<file path="config.mk">
export PLATFORM = ihp-sg13g2
export DESIGN_NAME = mac_operand_loader
export DESIGN_NICKNAME = d
export VERILOG_FILES = /design/src/rtl/mac_operand_loader.sv
export SDC_FILE = /design/constraint.sdc
export NUM_CORES = 1
export LEC_CHECK = 0
export BUFFER_PORTS_ARGS = -buffer_cell sg13g2_buf_1
export CAP_MARGIN = 20
export CORE_ASPECT_RATIO = 1.1
export CORE_MARGIN = 20
export CORE_UTILIZATION = 25
export DETAILED_ROUTE_END_ITERATION = 16
export MAX_ROUTING_LAYER = Metal4
export PLACE_DENSITY = 0.41
export SYNTH_ARGS = -nofsm -noshare
export SYNTH_HDL_FRONTEND = slang
export SYNTH_SLANG_ARGS = --single-unit
export TNS_END_PERCENT = 30
</file>
<file path="constraint.sdc">
create_clock -name clk -period 1.7 [get_ports clk]
set_input_delay 0.085 -clock clk [delete_from_list [all_inputs] [get_ports clk]]
set_output_delay 0.085 -clock clk [all_outputs]
set_load 0.03 [all_outputs]
</file>
<file path="src/rtl/mac_operand_loader.sv">
// Wishbone-slave operand loader for the mac unit: stages eight operand words,
// launches them as a 256-bit vector and captures the result after a fixed latency.
module mac_operand_loader #(
    parameter logic [31:0] BASE_ADDR = 32'h3000_0000,
    parameter int          WORDS     = 8,
    parameter int          RES_W     = 28,
    parameter int          MAC_LAT   = 2
) (
    input  logic                  clk,
    input  logic                  reset_n,
    input  logic                  wbs_stb_i,
    input  logic                  wbs_cyc_i,
    input  logic                  wbs_we_i,
    input  logic [3:0]            wbs_sel_i,
    input  logic [31:0]           wbs_dat_i,
    input  logic [31:0]           wbs_adr_i,
    output logic                  wbs_ack_o,
    output logic [31:0]           wbs_dat_o,
    output logic [WORDS*32-1:0]   mac_data_in,
    input  logic [RES_W-1:0]      mac_data_out,
    output logic                  busy,
    output logic                  done_irq
);

    localparam logic [0:0] ST_IDLE  = 1'b0;
    localparam logic [0:0] ST_RUN   = 1'b1;
    localparam logic [3:0] LAT_LAST = 4'(MAC_LAT - 1);

    logic [31:0]         stage_q [WORDS];
    logic [31:0]         stage_d [WORDS];
    logic [WORDS*32-1:0] active_q, active_d;
    logic [RES_W-1:0]    result_q, result_d;
    logic [15:0]         cnt_q, cnt_d;
    logic [3:0]          lat_q, lat_d;
    logic [0:0]          state_q, state_d;
    logic                busy_q, busy_d;
    logic                done_q, done_d;
    logic                overrun_q, overrun_d;
    logic                ack_q, ack_d;
    logic [31:0]         dat_q, dat_d;

    logic        hit_s, req_s, wr_s, rd_s, ctrl_wr_s, start_s, clr_s, complete_s;
    logic [2:0]  widx_s;
    logic [31:0] rdata_s;
    logic        unused_adr_s;

    assign hit_s        = (wbs_adr_i[31:6] == BASE_ADDR[31:6]);
    assign req_s        = wbs_stb_i & wbs_cyc_i & hit_s & ~ack_q;
    assign wr_s         = req_s & wbs_we_i;
    assign rd_s         = req_s & ~wbs_we_i;
    assign widx_s       = wbs_adr_i[4:2];
    assign ctrl_wr_s    = wr_s & (wbs_adr_i[5:2] == 4'h8);
    assign start_s      = ctrl_wr_s & wbs_dat_i[0];
    assign clr_s        = ctrl_wr_s & wbs_dat_i[1];
    assign complete_s   = (state_q == ST_RUN) && (lat_q == LAT_LAST);
    assign unused_adr_s = ^wbs_adr_i[1:0];

    // Byte-masked staging writes; unselected bytes and other words hold.
    always_comb begin
        for (int k = 0; k < WORDS; k++) begin
            for (int b = 0; b < 4; b++) begin
                stage_d[k][b*8 +: 8] = (wr_s && !wbs_adr_i[5] && (widx_s == 3'(k)) && wbs_sel_i[b])
                                       ? wbs_dat_i[b*8 +: 8] : stage_q[k][b*8 +: 8];
            end
        end
    end

    // Read data multiplexer over the register map.
    always_comb begin
        rdata_s = 32'h0000_0000;
        if (!wbs_adr_i[5]) begin
            rdata_s = stage_q[widx_s];
        end else begin
            case (wbs_adr_i[4:2])
                3'd1:    rdata_s = {29'd0, overrun_q, done_q, busy_q};
                3'd2:    rdata_s = 32'(result_q);
                3'd3:    rdata_s = {16'd0, cnt_q};
                default: rdata_s = 32'h0000_0000;
            endcase
        end
    end

    // Single-cycle acknowledge with registered read data.
    always_comb begin
        ack_d = req_s;
        if (rd_s) begin
            dat_d = rdata_s;
        end else if (req_s) begin
            dat_d = 32'h0000_0000;
        end else begin
            dat_d = dat_q;
        end
    end

    // Operation sequencer: launch, latency count, result capture, flags.
    always_comb begin
        state_d   = state_q;
        active_d  = active_q;
        busy_d    = busy_q;
        done_d    = done_q;
        overrun_d = overrun_q;
        lat_d     = lat_q;
        result_d  = result_q;
        cnt_d     = cnt_q;
        case (state_q)
            ST_IDLE: begin
                if (start_s) begin
                    state_d = ST_RUN;
                    for (int k = 0; k < WORDS; k++) begin
                        active_d[k*32 +: 32] = stage_q[k];
                    end
                    busy_d    = 1'b1;
                    done_d    = 1'b0;
                    lat_d     = 4'd0;
                    overrun_d = clr_s ? 1'b0 : overrun_q;
                end else if (clr_s) begin
                    done_d    = 1'b0;
                    overrun_d = 1'b0;
                end else begin
                    done_d    = done_q;
                end
            end
            ST_RUN: begin
                lat_d = lat_q + 4'd1;
                // A clear in the same write beats the overrun it would otherwise flag.
                if (clr_s) begin
                    overrun_d = 1'b0;
                end else if (start_s) begin
                    overrun_d = 1'b1;
                end else begin
                    overrun_d = overrun_q;
                end
                if (complete_s) begin
                    result_d = mac_data_out;
                    cnt_d    = cnt_q + 16'd1;
                    done_d   = 1'b1;
                    busy_d   = 1'b0;
                    state_d  = ST_IDLE;
                end else begin
                    busy_d   = 1'b1;
                end
            end
            default: begin
                state_d = ST_IDLE;
                busy_d  = 1'b0;
            end
        endcase
    end

    // State registers; reset aborts any operation in flight.
    always_ff @(posedge clk or negedge reset_n) begin
        if (!reset_n) begin
            for (int k = 0; k < WORDS; k++) begin
                stage_q[k] <= 32'h0000_0000;
            end
            active_q  <= '0;
            result_q  <= '0;
            cnt_q     <= 16'd0;
            lat_q     <= 4'd0;
            state_q   <= ST_IDLE;
            busy_q    <= 1'b0;
            done_q    <= 1'b0;
            overrun_q <= 1'b0;
            ack_q     <= 1'b0;
            dat_q     <= 32'h0000_0000;
        end else begin
            for (int k = 0; k < WORDS; k++) begin
                stage_q[k] <= stage_d[k];
            end
            active_q  <= active_d;
            result_q  <= result_d;
            cnt_q     <= cnt_d;
            lat_q     <= lat_d;
            state_q   <= state_d;
            busy_q    <= busy_d;
            done_q    <= done_d;
            overrun_q <= overrun_d;
            ack_q     <= ack_d;
            dat_q     <= dat_d;
        end
    end

    assign wbs_ack_o   = ack_q;
    assign wbs_dat_o   = dat_q;
    assign mac_data_in = active_q;
    assign busy        = busy_q;
    assign done_irq    = done_q;

endmodule

</file>
==> results.yml, run 1 <==
global_route:
  grt_pass1_vias: 18190
  grt_pass1_wl_um: 167400
  grt_antenna_before_repair: 2
  overflow: 0
  grt_max_degree: 17
  grt_usage_pct: 9.522
floorplanning:
  die_h_um: 492.4
  core_area_mm2: 0.1833
  io_pins: 392
  start_util_pct: 25.38
  die_area_mm2: 0.2222
  die_width_um: 451.2
  tap-cell-count: 0
  fp-row-count: 118
sta:
  finalCritPeriodShare_pct: 92.58
  clock_skew_ns: 0.01069
  fin_tns_setup_ns: 0
  rsz0062_at_grt: "yes"
  drv_fanout: 1
  setup_viol: 0
  finalHoldViolCount: 0
  slew_viol_final: 0
  period_minus_slack_ns: 1.574
  timing.fmax_ghz: 0.6354
  worstMarginPinSlew_ns: 0.6446
  worst_hold_slack_ns: 0.07702
  slew_headroom_pct: 74.29
outcome:
  status: "complete, but fails checks"
  violations: "max-fanout violations"
synthesis:
  ys_seq_area_share_pct: 62.88
  synth-seq-cells: 597
  synth_fp_nets: 1860
  synth_top_area_share_pct: 62.88
  synth.avg_cell_area_um2: 26.44
  yosysUniqueCellTypes: 32
  synth_warnings: 1
  synth_cells: 1759
  synth_area_mm2: 0.04651
  yosys.area.top_type: "dfrbpq_1"
  synthTopCellsByArea: "dfrbpq_1 63%, mux2_1 22%, mux4_1 3.2%"
worst_setup_path:
  r2r-start: "wbs_ack_o"
  path_class: "flop to flop"
  crit_path_max_fanout: 8
  arrival_ns: 1.80
  crit_path_end_kind: "flop"
  start_kind: "flop"
  crit_path_start: "wbs_ack_o"
  worst_ep_required_time_ns: 1.92
routing:
  vias: 15808
  firstDrtPassIters: 4
  via_per_inst: 6.463
  wl_per_cell_um: 49.09
  wl_metal4_um: 532
  wl_metal3_um: 57210
  postRouteAntennaNets: 0
  drt_wl_total_um: 120100
  wl_metal2_um: 62330
  drt-initial-drc-count: 590
  drc_errors: 0
cts:
  cts_tree: "done"
  h-tree-depth: 4
  clk_latency_ns: 0.35
  clkTransAtPathRegs_ns: 0.03
  cts_max_path_buffers: 3
  clock_sinks: 597
  cts_buffers: 92
  cts_root_buf: "buf_16"
cells_and_area:
  area_growth_syn_to_layout_pct: 22.23
  finalCoreUtilization_pct: 31.02
  drive_gt1_share_pct: 10.47
  final_nets: 2540
  stdcell_area_mm2: 0.05685
flow_run:
  maxCapViolCount: 0
placement:
  io_buffer_count: 389
  place_congestion: 0.6554
  place_area_mm2: 0.05145
  hpwl_um: 92280
hold_path:
  hp-class: "input port to flop"
  min_from: "wbs_dat_i[0]"
power:
  peakVddDrop_mv: 10.85
  power-per-cell-area_mw_per_mm2: 571.8
  leakagePower_nw: 8325
## report_power, final
part	switching, W	internal (W)	total (W)
Clock	0.00435	0.00829	0.0126
Combinational	0.000501	0.000373	0.000875
Sequential	0.0000115	0.0190	0.0190
## cell usage after synthesis, drive strengths merged
cell and number:
dfrbpq 597, mux2 569, buf 171, nand2 58, o21ai 49, mux4 39, nand2b 34, nand3 28
a221oi 26, nor2 25, a21oi 22, inv 19, and4 18, a22oi 17, nand4 15, nor4 14
xnor2 13, nor2b 12, and2 11, nor3 7, and3 4, xor2 4, or4 3, a21o 2
or2 2
## logic make-up (layout without fill, tap and decap cells)
| kind of cell | Yosys count | after routing | share of synthesized area, % |
|---|---|---|---|
| compound gates | 116 | 116 | 2.648 |
| mux | 608 | 608 | 25.39 |
| other cells | 0 | 2 | 0 |
| flops | 597 | 597 | 62.88 |
| xor+xnor | 17 | 17 | 0.5306 |
| buf+inv | 190 | 875 | 3.893 |
| simple gates | 231 | 231 | 4.650 |
## registers in the layout (all words and copies together) (netlist names)
name / count
mac_data_in: 256
stage_q: 256
wbs_dat_o: 32
result_q: 28
cnt_q: 16
lat_q: 4
busy: 1
done_irq: 1
overrun_q: 1
state_q: 1
wbs_ack_o: 1
## area by class of cell
| cell class | instances | area, µm² |
|---|---|---|
| sequential | 597 | 29250 |
| clock inverter | 2 | 12.70 |
| clock buffer | 97 | 4400 |
| inverter | 19 | 117.9 |
| timing repair buffer | 757 | 7597 |
| antenna | 2 | 10.89 |
| multi-input combinational | 972 | 15460 |
| fill | 11558 | 126400 |
## critical path, stage by stage, from the launching register on
cell and delay [ns]:
dfrbpq_1 0.20, nand2b_1 0.09, nor4_1 0.12, nand4_1 0.14, buf_4 0.14, buf_1 0.14, nor4_1 0.26, buf_8 0.18
mux2_1 0.16
## placed cells by master (no fill, tap or decap), types with 15 or more instances in the layout
cell type / instances
dlygate4sd3_1: 58
nand2_1: 58
a221oi_1: 26
a22oi_1: 17
mux4_1: 39
buf_4: 42
buf_1: 548
o21ai_1: 49
buf_8: 59
mux2_1: 569
nand3_1: 28
dfrbpq_1: 597
buf_2: 44
nand4_1: 15
and4_1: 18
buf_16: 103
a21oi_1: 22
nor2_1: 24
inv_1: 18
nand2b_1: 34
## through the flow
stage	total power, W	worst slack [ns]	std cells
after floorplan	0.01946	0.3383	1759
after global placement	0.01994	-0.02647	2286
after detailed placement	0.01995	-0.001613	2286
after CTS	0.03273	0.04577	2443
after global routing	0.03328	-0.002883	2446
final	0.03251	0.1261	2446
## routing by layer
| layer | vias to the layer above | part of all wire (%) | global-route usage [%] |
|---|---|---|---|
| Metal5 | - | 0 | - |
| Metal4 | 0 | 0.44 | 0 |
| Metal3 | 79 | 48 | 11.94 |
| Metal2 | 7514 | 52 | 16.05 |
| Metal1 | 8215 | - | - |
## final timing paths
check                                   end  slack (ns)  cells after the start
max in group asynchronous  mac_data_in[147]        0.98                      5
setup reg to reg                stage_q[39]        0.13                      8
hold / removal                    overrun_q        0.08                      3
hold reg to reg               wbs_dat_o[17]        0.28                      2
min in group asynchronous       stage_q[97]        0.19                      3
setup / recovery                stage_q[39]        0.13                      8
## timing repair
action	4_1_cts	5_1_grt
endpoints found under the setup margin	0	56
gates resized for setup	0	1
hold endpoints to repair	260	0
hold buffers	58	0
setup buffers	0	1
(Power assumes the default switching activity.)
==> run 2, diff against run 1 <==
==> constraint.sdc (replaced) <==
create_clock -name clk -period 1.7 [get_ports clk]
set_input_delay 0.34 -clock clk [delete_from_list [all_inputs] [get_ports clk]]
set_output_delay 0.34 -clock clk [all_outputs]
set_load 0.03 [all_outputs]
==> results.yml, run 2 (synthesized netlist as in run 1, its figures left out) <==
outcome:
  status: "complete, but fails checks"
  violations: "max-fanout violations"
floorplanning:
  die_area_mm2: 0.2222
  core_area_mm2: 0.1833
  die_h_um: 492.4
  tap-cell-count: 0
  die_width_um: 451.2
  start_util_pct: 25.38
  io_pins: 392
  fp-row-count: 118
power:
  p_total_w: 0.03251
  pwr-share-seq_pct: 58.4
  leakagePower_nw: 8289
  combinationalPowerShare_pct: 2.5
  swShare_pct: 15.10
  power-per-cell-area_mw_per_mm2: 560.5
  p_sw_w: 0.004911
  clkPwrFrac_pct: 39.1
  peakVddDrop_mv: 8.122
  internal_power_w: 0.02759
routing:
  drt-initial-drc-count: 538
  postRouteAntennaNets: 0
  firstDrtPassIters: 4
  vias: 15739
  via_per_inst: 6.493
  drt_wl_total_um: 121700
  wl_per_cell_um: 50.22
  drc_errors: 0
sta:
  worst_hold_slack_ns: 0.1850
  slew_viol_final: 0
  period_minus_slack_ns: 1.668
  finalCritPeriodShare_pct: 98.12
  worst_slack_ns: 0.03195
  timing.fmax_ghz: 0.5995
  rsz0062_at_grt: "yes"
  setup_viol: 0
  slew_headroom_pct: 76.82
  worstMarginPinSlew_ns: 0.5812
  clock_skew_ns: 0.005979
  drv_fanout: 1
  finalHoldViolCount: 0
worst_setup_path:
  worst_ep_required_time_ns: 1.92
  crit_path_max_fanout: 8
  arrival_ns: 1.89
  r2r-start: "wbs_ack_o"
  crit_path_top_delay_cell: "nand4_1"
  r2r_slack_ns: 0.03
  path_cells: "nand2b_1 -> nor4_2 -> nand4_1 -> buf_4 -> buf_8 -> buf_16 -> nor4_2 -> buf_8 -> mux2_1"
  r2r_end: "stage_q[92]"
  start_kind: "flop"
  cpPeakStageDelay_ns: 0.28
  crit_path_end_kind: "flop"
  r2r_cells: 9
  path_class: "flop to flop"
cts:
  clock_sinks: 597
  postCtsHoldBufs: 0
  cts_root_buf: "buf_16"
  cts_tree: "done"
  clk_latency_ns: 0.35
  h-tree-depth: 4
  cts_buffers: 92
  clkTransAtPathRegs_ns: 0.03
  cts_max_path_buffers: 3
hold_path:
  holdPathEnd: "result_q[18]"
  hold_depth: 2
  hp-class: "input port to flop"
  min_from: "mac_data_out[18]"
placement:
  post-place-ws_ns: -0.5565
  place_area_mm2: 0.05160
  hpwl_um: 92840
  place_congestion: 0.6510
  io_buffer_count: 389
cells_and_area:
  area_growth_syn_to_layout_pct: 24.73
  final_nets: 2518
  stdcell_area_mm2: 0.05801
  layout_commonest_cell: "dfrbpq_1"
  finalCoreUtilization_pct: 31.65
  layout_common_cells: "596 x dfrbpq_1, 569 x mux2_1, 514 x buf_1"
  drive_gt1_share_pct: 14.12
  fillers: 11463
global_route:
  grt_pass1_wl_um: 170000
  grt_antenna_before_repair: 2
  grt_pass1_vias: 18025
  grt_usage_pct: 9.707
  grt_max_degree: 17
  overflow: 0
flow_run:
  maxCapViolCount: 0
-- run 2: worst max-delay path by stage --
stage,endpoint,start
after detailed placement,mac_data_in[202],wbs_adr_i[18]
final,stage_q[92],wbs_ack_o
after global placement,mac_data_in[214],wbs_adr_i[18]
after CTS,mac_data_in[172],wbs_ack_o
after floorplan,mac_data_in[146],wbs_adr_i[18]
after global routing,mac_data_in[78],wbs_ack_o
-- run 2: stage by stage --
| stage | std cells | setup TNS (ns) |
|---|---|---|
| 5_1_grt | 2424 | -73.67 |
| 6_report | 2424 | 0 |
| 4_1_cts | 2415 | -16.21 |
| 3_5_place_dp | 2310 | -182.50 |
| 2_1_floorplan | 1759 | 0 |
| 3_3_place_gp | 2309 | -190.40 |
-- run 2: area by class of cell --
type                       instances  area [µm²]  area share, %
timing repair buffer             735        8626          14.87
sequential                       597       29250          50.42
clock inverter                     2       12.70        0.02189
inverter                          19       117.9         0.2033
clock buffer                      97        4400          7.585
antenna                            2       10.89        0.01877
multi-input combinational        972       15590          26.88
-- run 2: critical path, delay by kind of cell, from the launching register on --
| kind | cells | cell delay [ns] |
|---|---|---|
| simple gates | 4 | 0.66 |
| buf+inv | 4 | 0.52 |
| flops | 1 | 0.19 |
| mux | 1 | 0.17 |
-- run 2: timing repair --
item / in CTS / in global routing
endpoints found under the setup margin: 508 / 542
setup buffers: 8 / 8
gates resized for setup: 120 / 54
pin swaps: 15 / 6
hold endpoints to repair: 0 / 0
-- run 2: power by group through the flow --
stage | Clock [W] | Combinational [W] | Sequential (W)
floorplan | 0 | 0.000312 | 0.0191
global placement | 0 | 0.000829 | 0.0191
detailed placement | 0 | 0.000836 | 0.0191
CTS | 0.0129 | 0.000844 | 0.0190
global route | 0.0134 | 0.000905 | 0.0190
finish | 0.0127 | 0.000822 | 0.0190
-- run 2: metal layers --
metal	part of all wire (%)	wire, µm	GRT usage, %	vias up
Metal4	0.65	789	0.01304	0
Metal5	0	0	-	-
Metal3	47	57490	12.05	62
Metal1	-	-	-	8204
Metal2	52	63460	16.50	7473
==> run 3, diff against run 2 <==
--- a/config.mk
+++ b/config.mk
@@ -7,10 +7,10 @@
 export LEC_CHECK = 0
 export BUFFER_PORTS_ARGS = -buffer_cell sg13g2_buf_1
 export CAP_MARGIN = 20
-export CORE_ASPECT_RATIO = 1.1
 export CORE_MARGIN = 20
 export CORE_UTILIZATION = 25
 export DETAILED_ROUTE_END_ITERATION = 16
+export GPL_TIMING_DRIVEN = 0
 export MAX_ROUTING_LAYER = Metal4
 export PLACE_DENSITY = 0.41
 export SYNTH_ARGS = -nofsm -noshare
==> results.yml, run 3 (synthesized netlist as in run 1, its figures left out) <==
cts:
  cts_root_buf: "buf_16"
  cts_buffers: 92
  cts_max_path_buffers: 3
  clkTransAtPathRegs_ns: 0.03
  h-tree-depth: 4
  cts_tree: "done"
  clock_sinks: 597
  clk_latency_ns: 0.35
sta:
  clock_skew_ns: 0.009377
  worst_slack_ns: -0.2627
  slew_viol_final: 0
  finalHoldViolCount: 0
  rsz0062_at_grt: "yes"
  timing.fmax_ghz: 0.5095
  worstMarginPinSlew_ns: 0.7882
  finalCritPeriodShare_pct: 115.5
  drv_fanout: 1
  setup_viol: 536
  period_minus_slack_ns: 1.963
  slew_headroom_pct: 68.56
placement:
  dp_cells: 2302
  place_congestion: 0.6576
  io_buffer_count: 355
  hpwl_um: 113600
routing:
  drt_wl_total_um: 145200
  via_per_inst: 6.702
  firstDrtPassIters: 4
  postRouteAntennaNets: 0
  drt-initial-drc-count: 684
  wl_per_cell_um: 59.24
  vias: 16419
  drc_errors: 0
power:
  swShare_pct: 15.55
  power-per-cell-area_mw_per_mm2: 559.2
  leakagePower_nw: 8311
  p_sw_w: 0.005079
  combinationalPowerShare_pct: 2.6
  internal_power_w: 0.02758
  peakVddDrop_mv: 6.274
  clkPwrFrac_pct: 39.3
  pwr-share-seq_pct: 58.1
  p_total_w: 0.03266
cells_and_area:
  fin_cells: 2450
  layout_commonest_cell: "dfrbpq_1"
  area_growth_syn_to_layout_pct: 25.58
  fillers: 11540
  layout_common_cells: "596 x dfrbpq_1, 569 x mux2_1, 557 x buf_1"
  drive_gt1_share_pct: 13.38
  final_nets: 2541
worst_setup_path:
  crit_path_end_kind: "flop"
  worst_ep_required_time_ns: 1.93
  r2r_cells: 14
  r2r_end: "mac_data_in[254]"
  crit_path_max_fanout: 8
  start_kind: "flop"
  r2r_slack_ns: -0.26
  arrival_ns: 2.19
  r2r-start: "wbs_ack_o"
  path_class: "flop to flop"
floorplanning:
  die_h_um: 471.3
  die_width_um: 471.3
  start_util_pct: 25.26
  core_area_mm2: 0.1841
  die_area_mm2: 0.2221
  fp-row-count: 113
  tap-cell-count: 0
  io_pins: 392
global_route:
  grt_usage_pct: 11.49
  grt_antenna_before_repair: 5
  grt_pass1_vias: 18286
  grt_max_degree: 17
  overflow: 0
  grt_pass1_wl_um: 192800
hold_path:
  min_from: "mac_data_out[22]"
  hp-class: "input port to flop"
  holdPathEnd: "result_q[22]"
  hold_depth: 2
outcome:
  violations: "max-fanout violations, negative setup slack"
  status: "complete, but fails checks"
flow_run:
  maxCapViolCount: 0
-- run 3: cell types whose count changed in the layout (fill, tap and decap cells not counted), sizes merged --
cell,before,now
inv,21,19
buf,832,856
antennanp,2,6
-- run 3: timing repair --
item	CTS	global route
gates resized for setup	235	142
pin swaps	11	18
setup endpoints to repair	616	653
endpoints found under the hold margin	0	0
setup buffers	19	28
hold buffers	0	0
-- run 3: worst max path at each step --
stage	endpoint	slack, ns	from
final	mac_data_in[254]	-0.26	wbs_ack_o
after floorplan	mac_data_in[146]	0.14	wbs_adr_i[18]
after global routing	mac_data_in[240]	-0.39	wbs_ack_o
after detailed placement	mac_data_in[245]	-1.47	wbs_adr_i[18]
after global placement	stage_q[221]	-13.85	reset_n
after CTS	mac_data_in[240]	-0.33	wbs_ack_o
-- run 3: worst max-delay path, stage by stage (launching register included) --
cell and delay, ns:
dfrbpq_2 0.22, nand2b_1 0.12, nor4_2 0.10, nand4_1 0.37, buf_4 0.20, inv_8 0.03
buf_16 0.07, nand3_1 0.07, buf_4 0.11, buf_16 0.09, buf_16 0.07, buf_16 0.07
buf_8 0.09, buf_16 0.09, mux2_1 0.13
-- run 3: per-stage QoR --
stage | instance area [µm²] | utilization, % | worst slack (ns) | hold slack, ns | TNS [ns]
after global placement | 49090 | 26.66 | -13.85 | 0.2781 | -8222.70
after detailed placement | 50450 | 27.40 | -1.467 | 0.2816 | -579.98
after global routing | 58400 | 31.72 | -0.3931 | 0.07566 | -128.96
after CTS | 56700 | 30.80 | -0.3309 | 0.07665 | -118.87
after floorplan | 46510 | - | 0.1376 | 0.2608 | 0
final | 58410 | 31.72 | -0.2627 | 0.1772 | -77.21
-- run 3: area by class of cell --
type	instances	area [µm²]	area share (%)
plain buffers	169	2852	4.883
inverters	19	121.6	0.2081
repair buffers	589	6125	10.49
clock buffers	98	4424	7.574
flip-flops and latches	597	29250	50.08
multi-input cells	972	15600	26.72
diodes	6	32.66	0.05592
-- run 3: power by group through the flow --
stage	Combinational, W	Clock (W)	Sequential (W)
CTS	0.000856	0.0130	0.0190
detailed placement	0.000843	0	0.0191
global placement	0.000726	0	0.0200
finish	0.000842	0.0128	0.0190
floorplan	0.000312	0	0.0191
global route	0.000920	0.0135	0.0190
-- run 3: metal layers --
layer	track usage [%]	vias to the layer above	wire length (µm)
Metal5	-	-	0
Metal4	0.1066	0	1636
Metal3	14.32	203	68900
Metal2	19.36	7976	74620
Metal1	-	8240	-
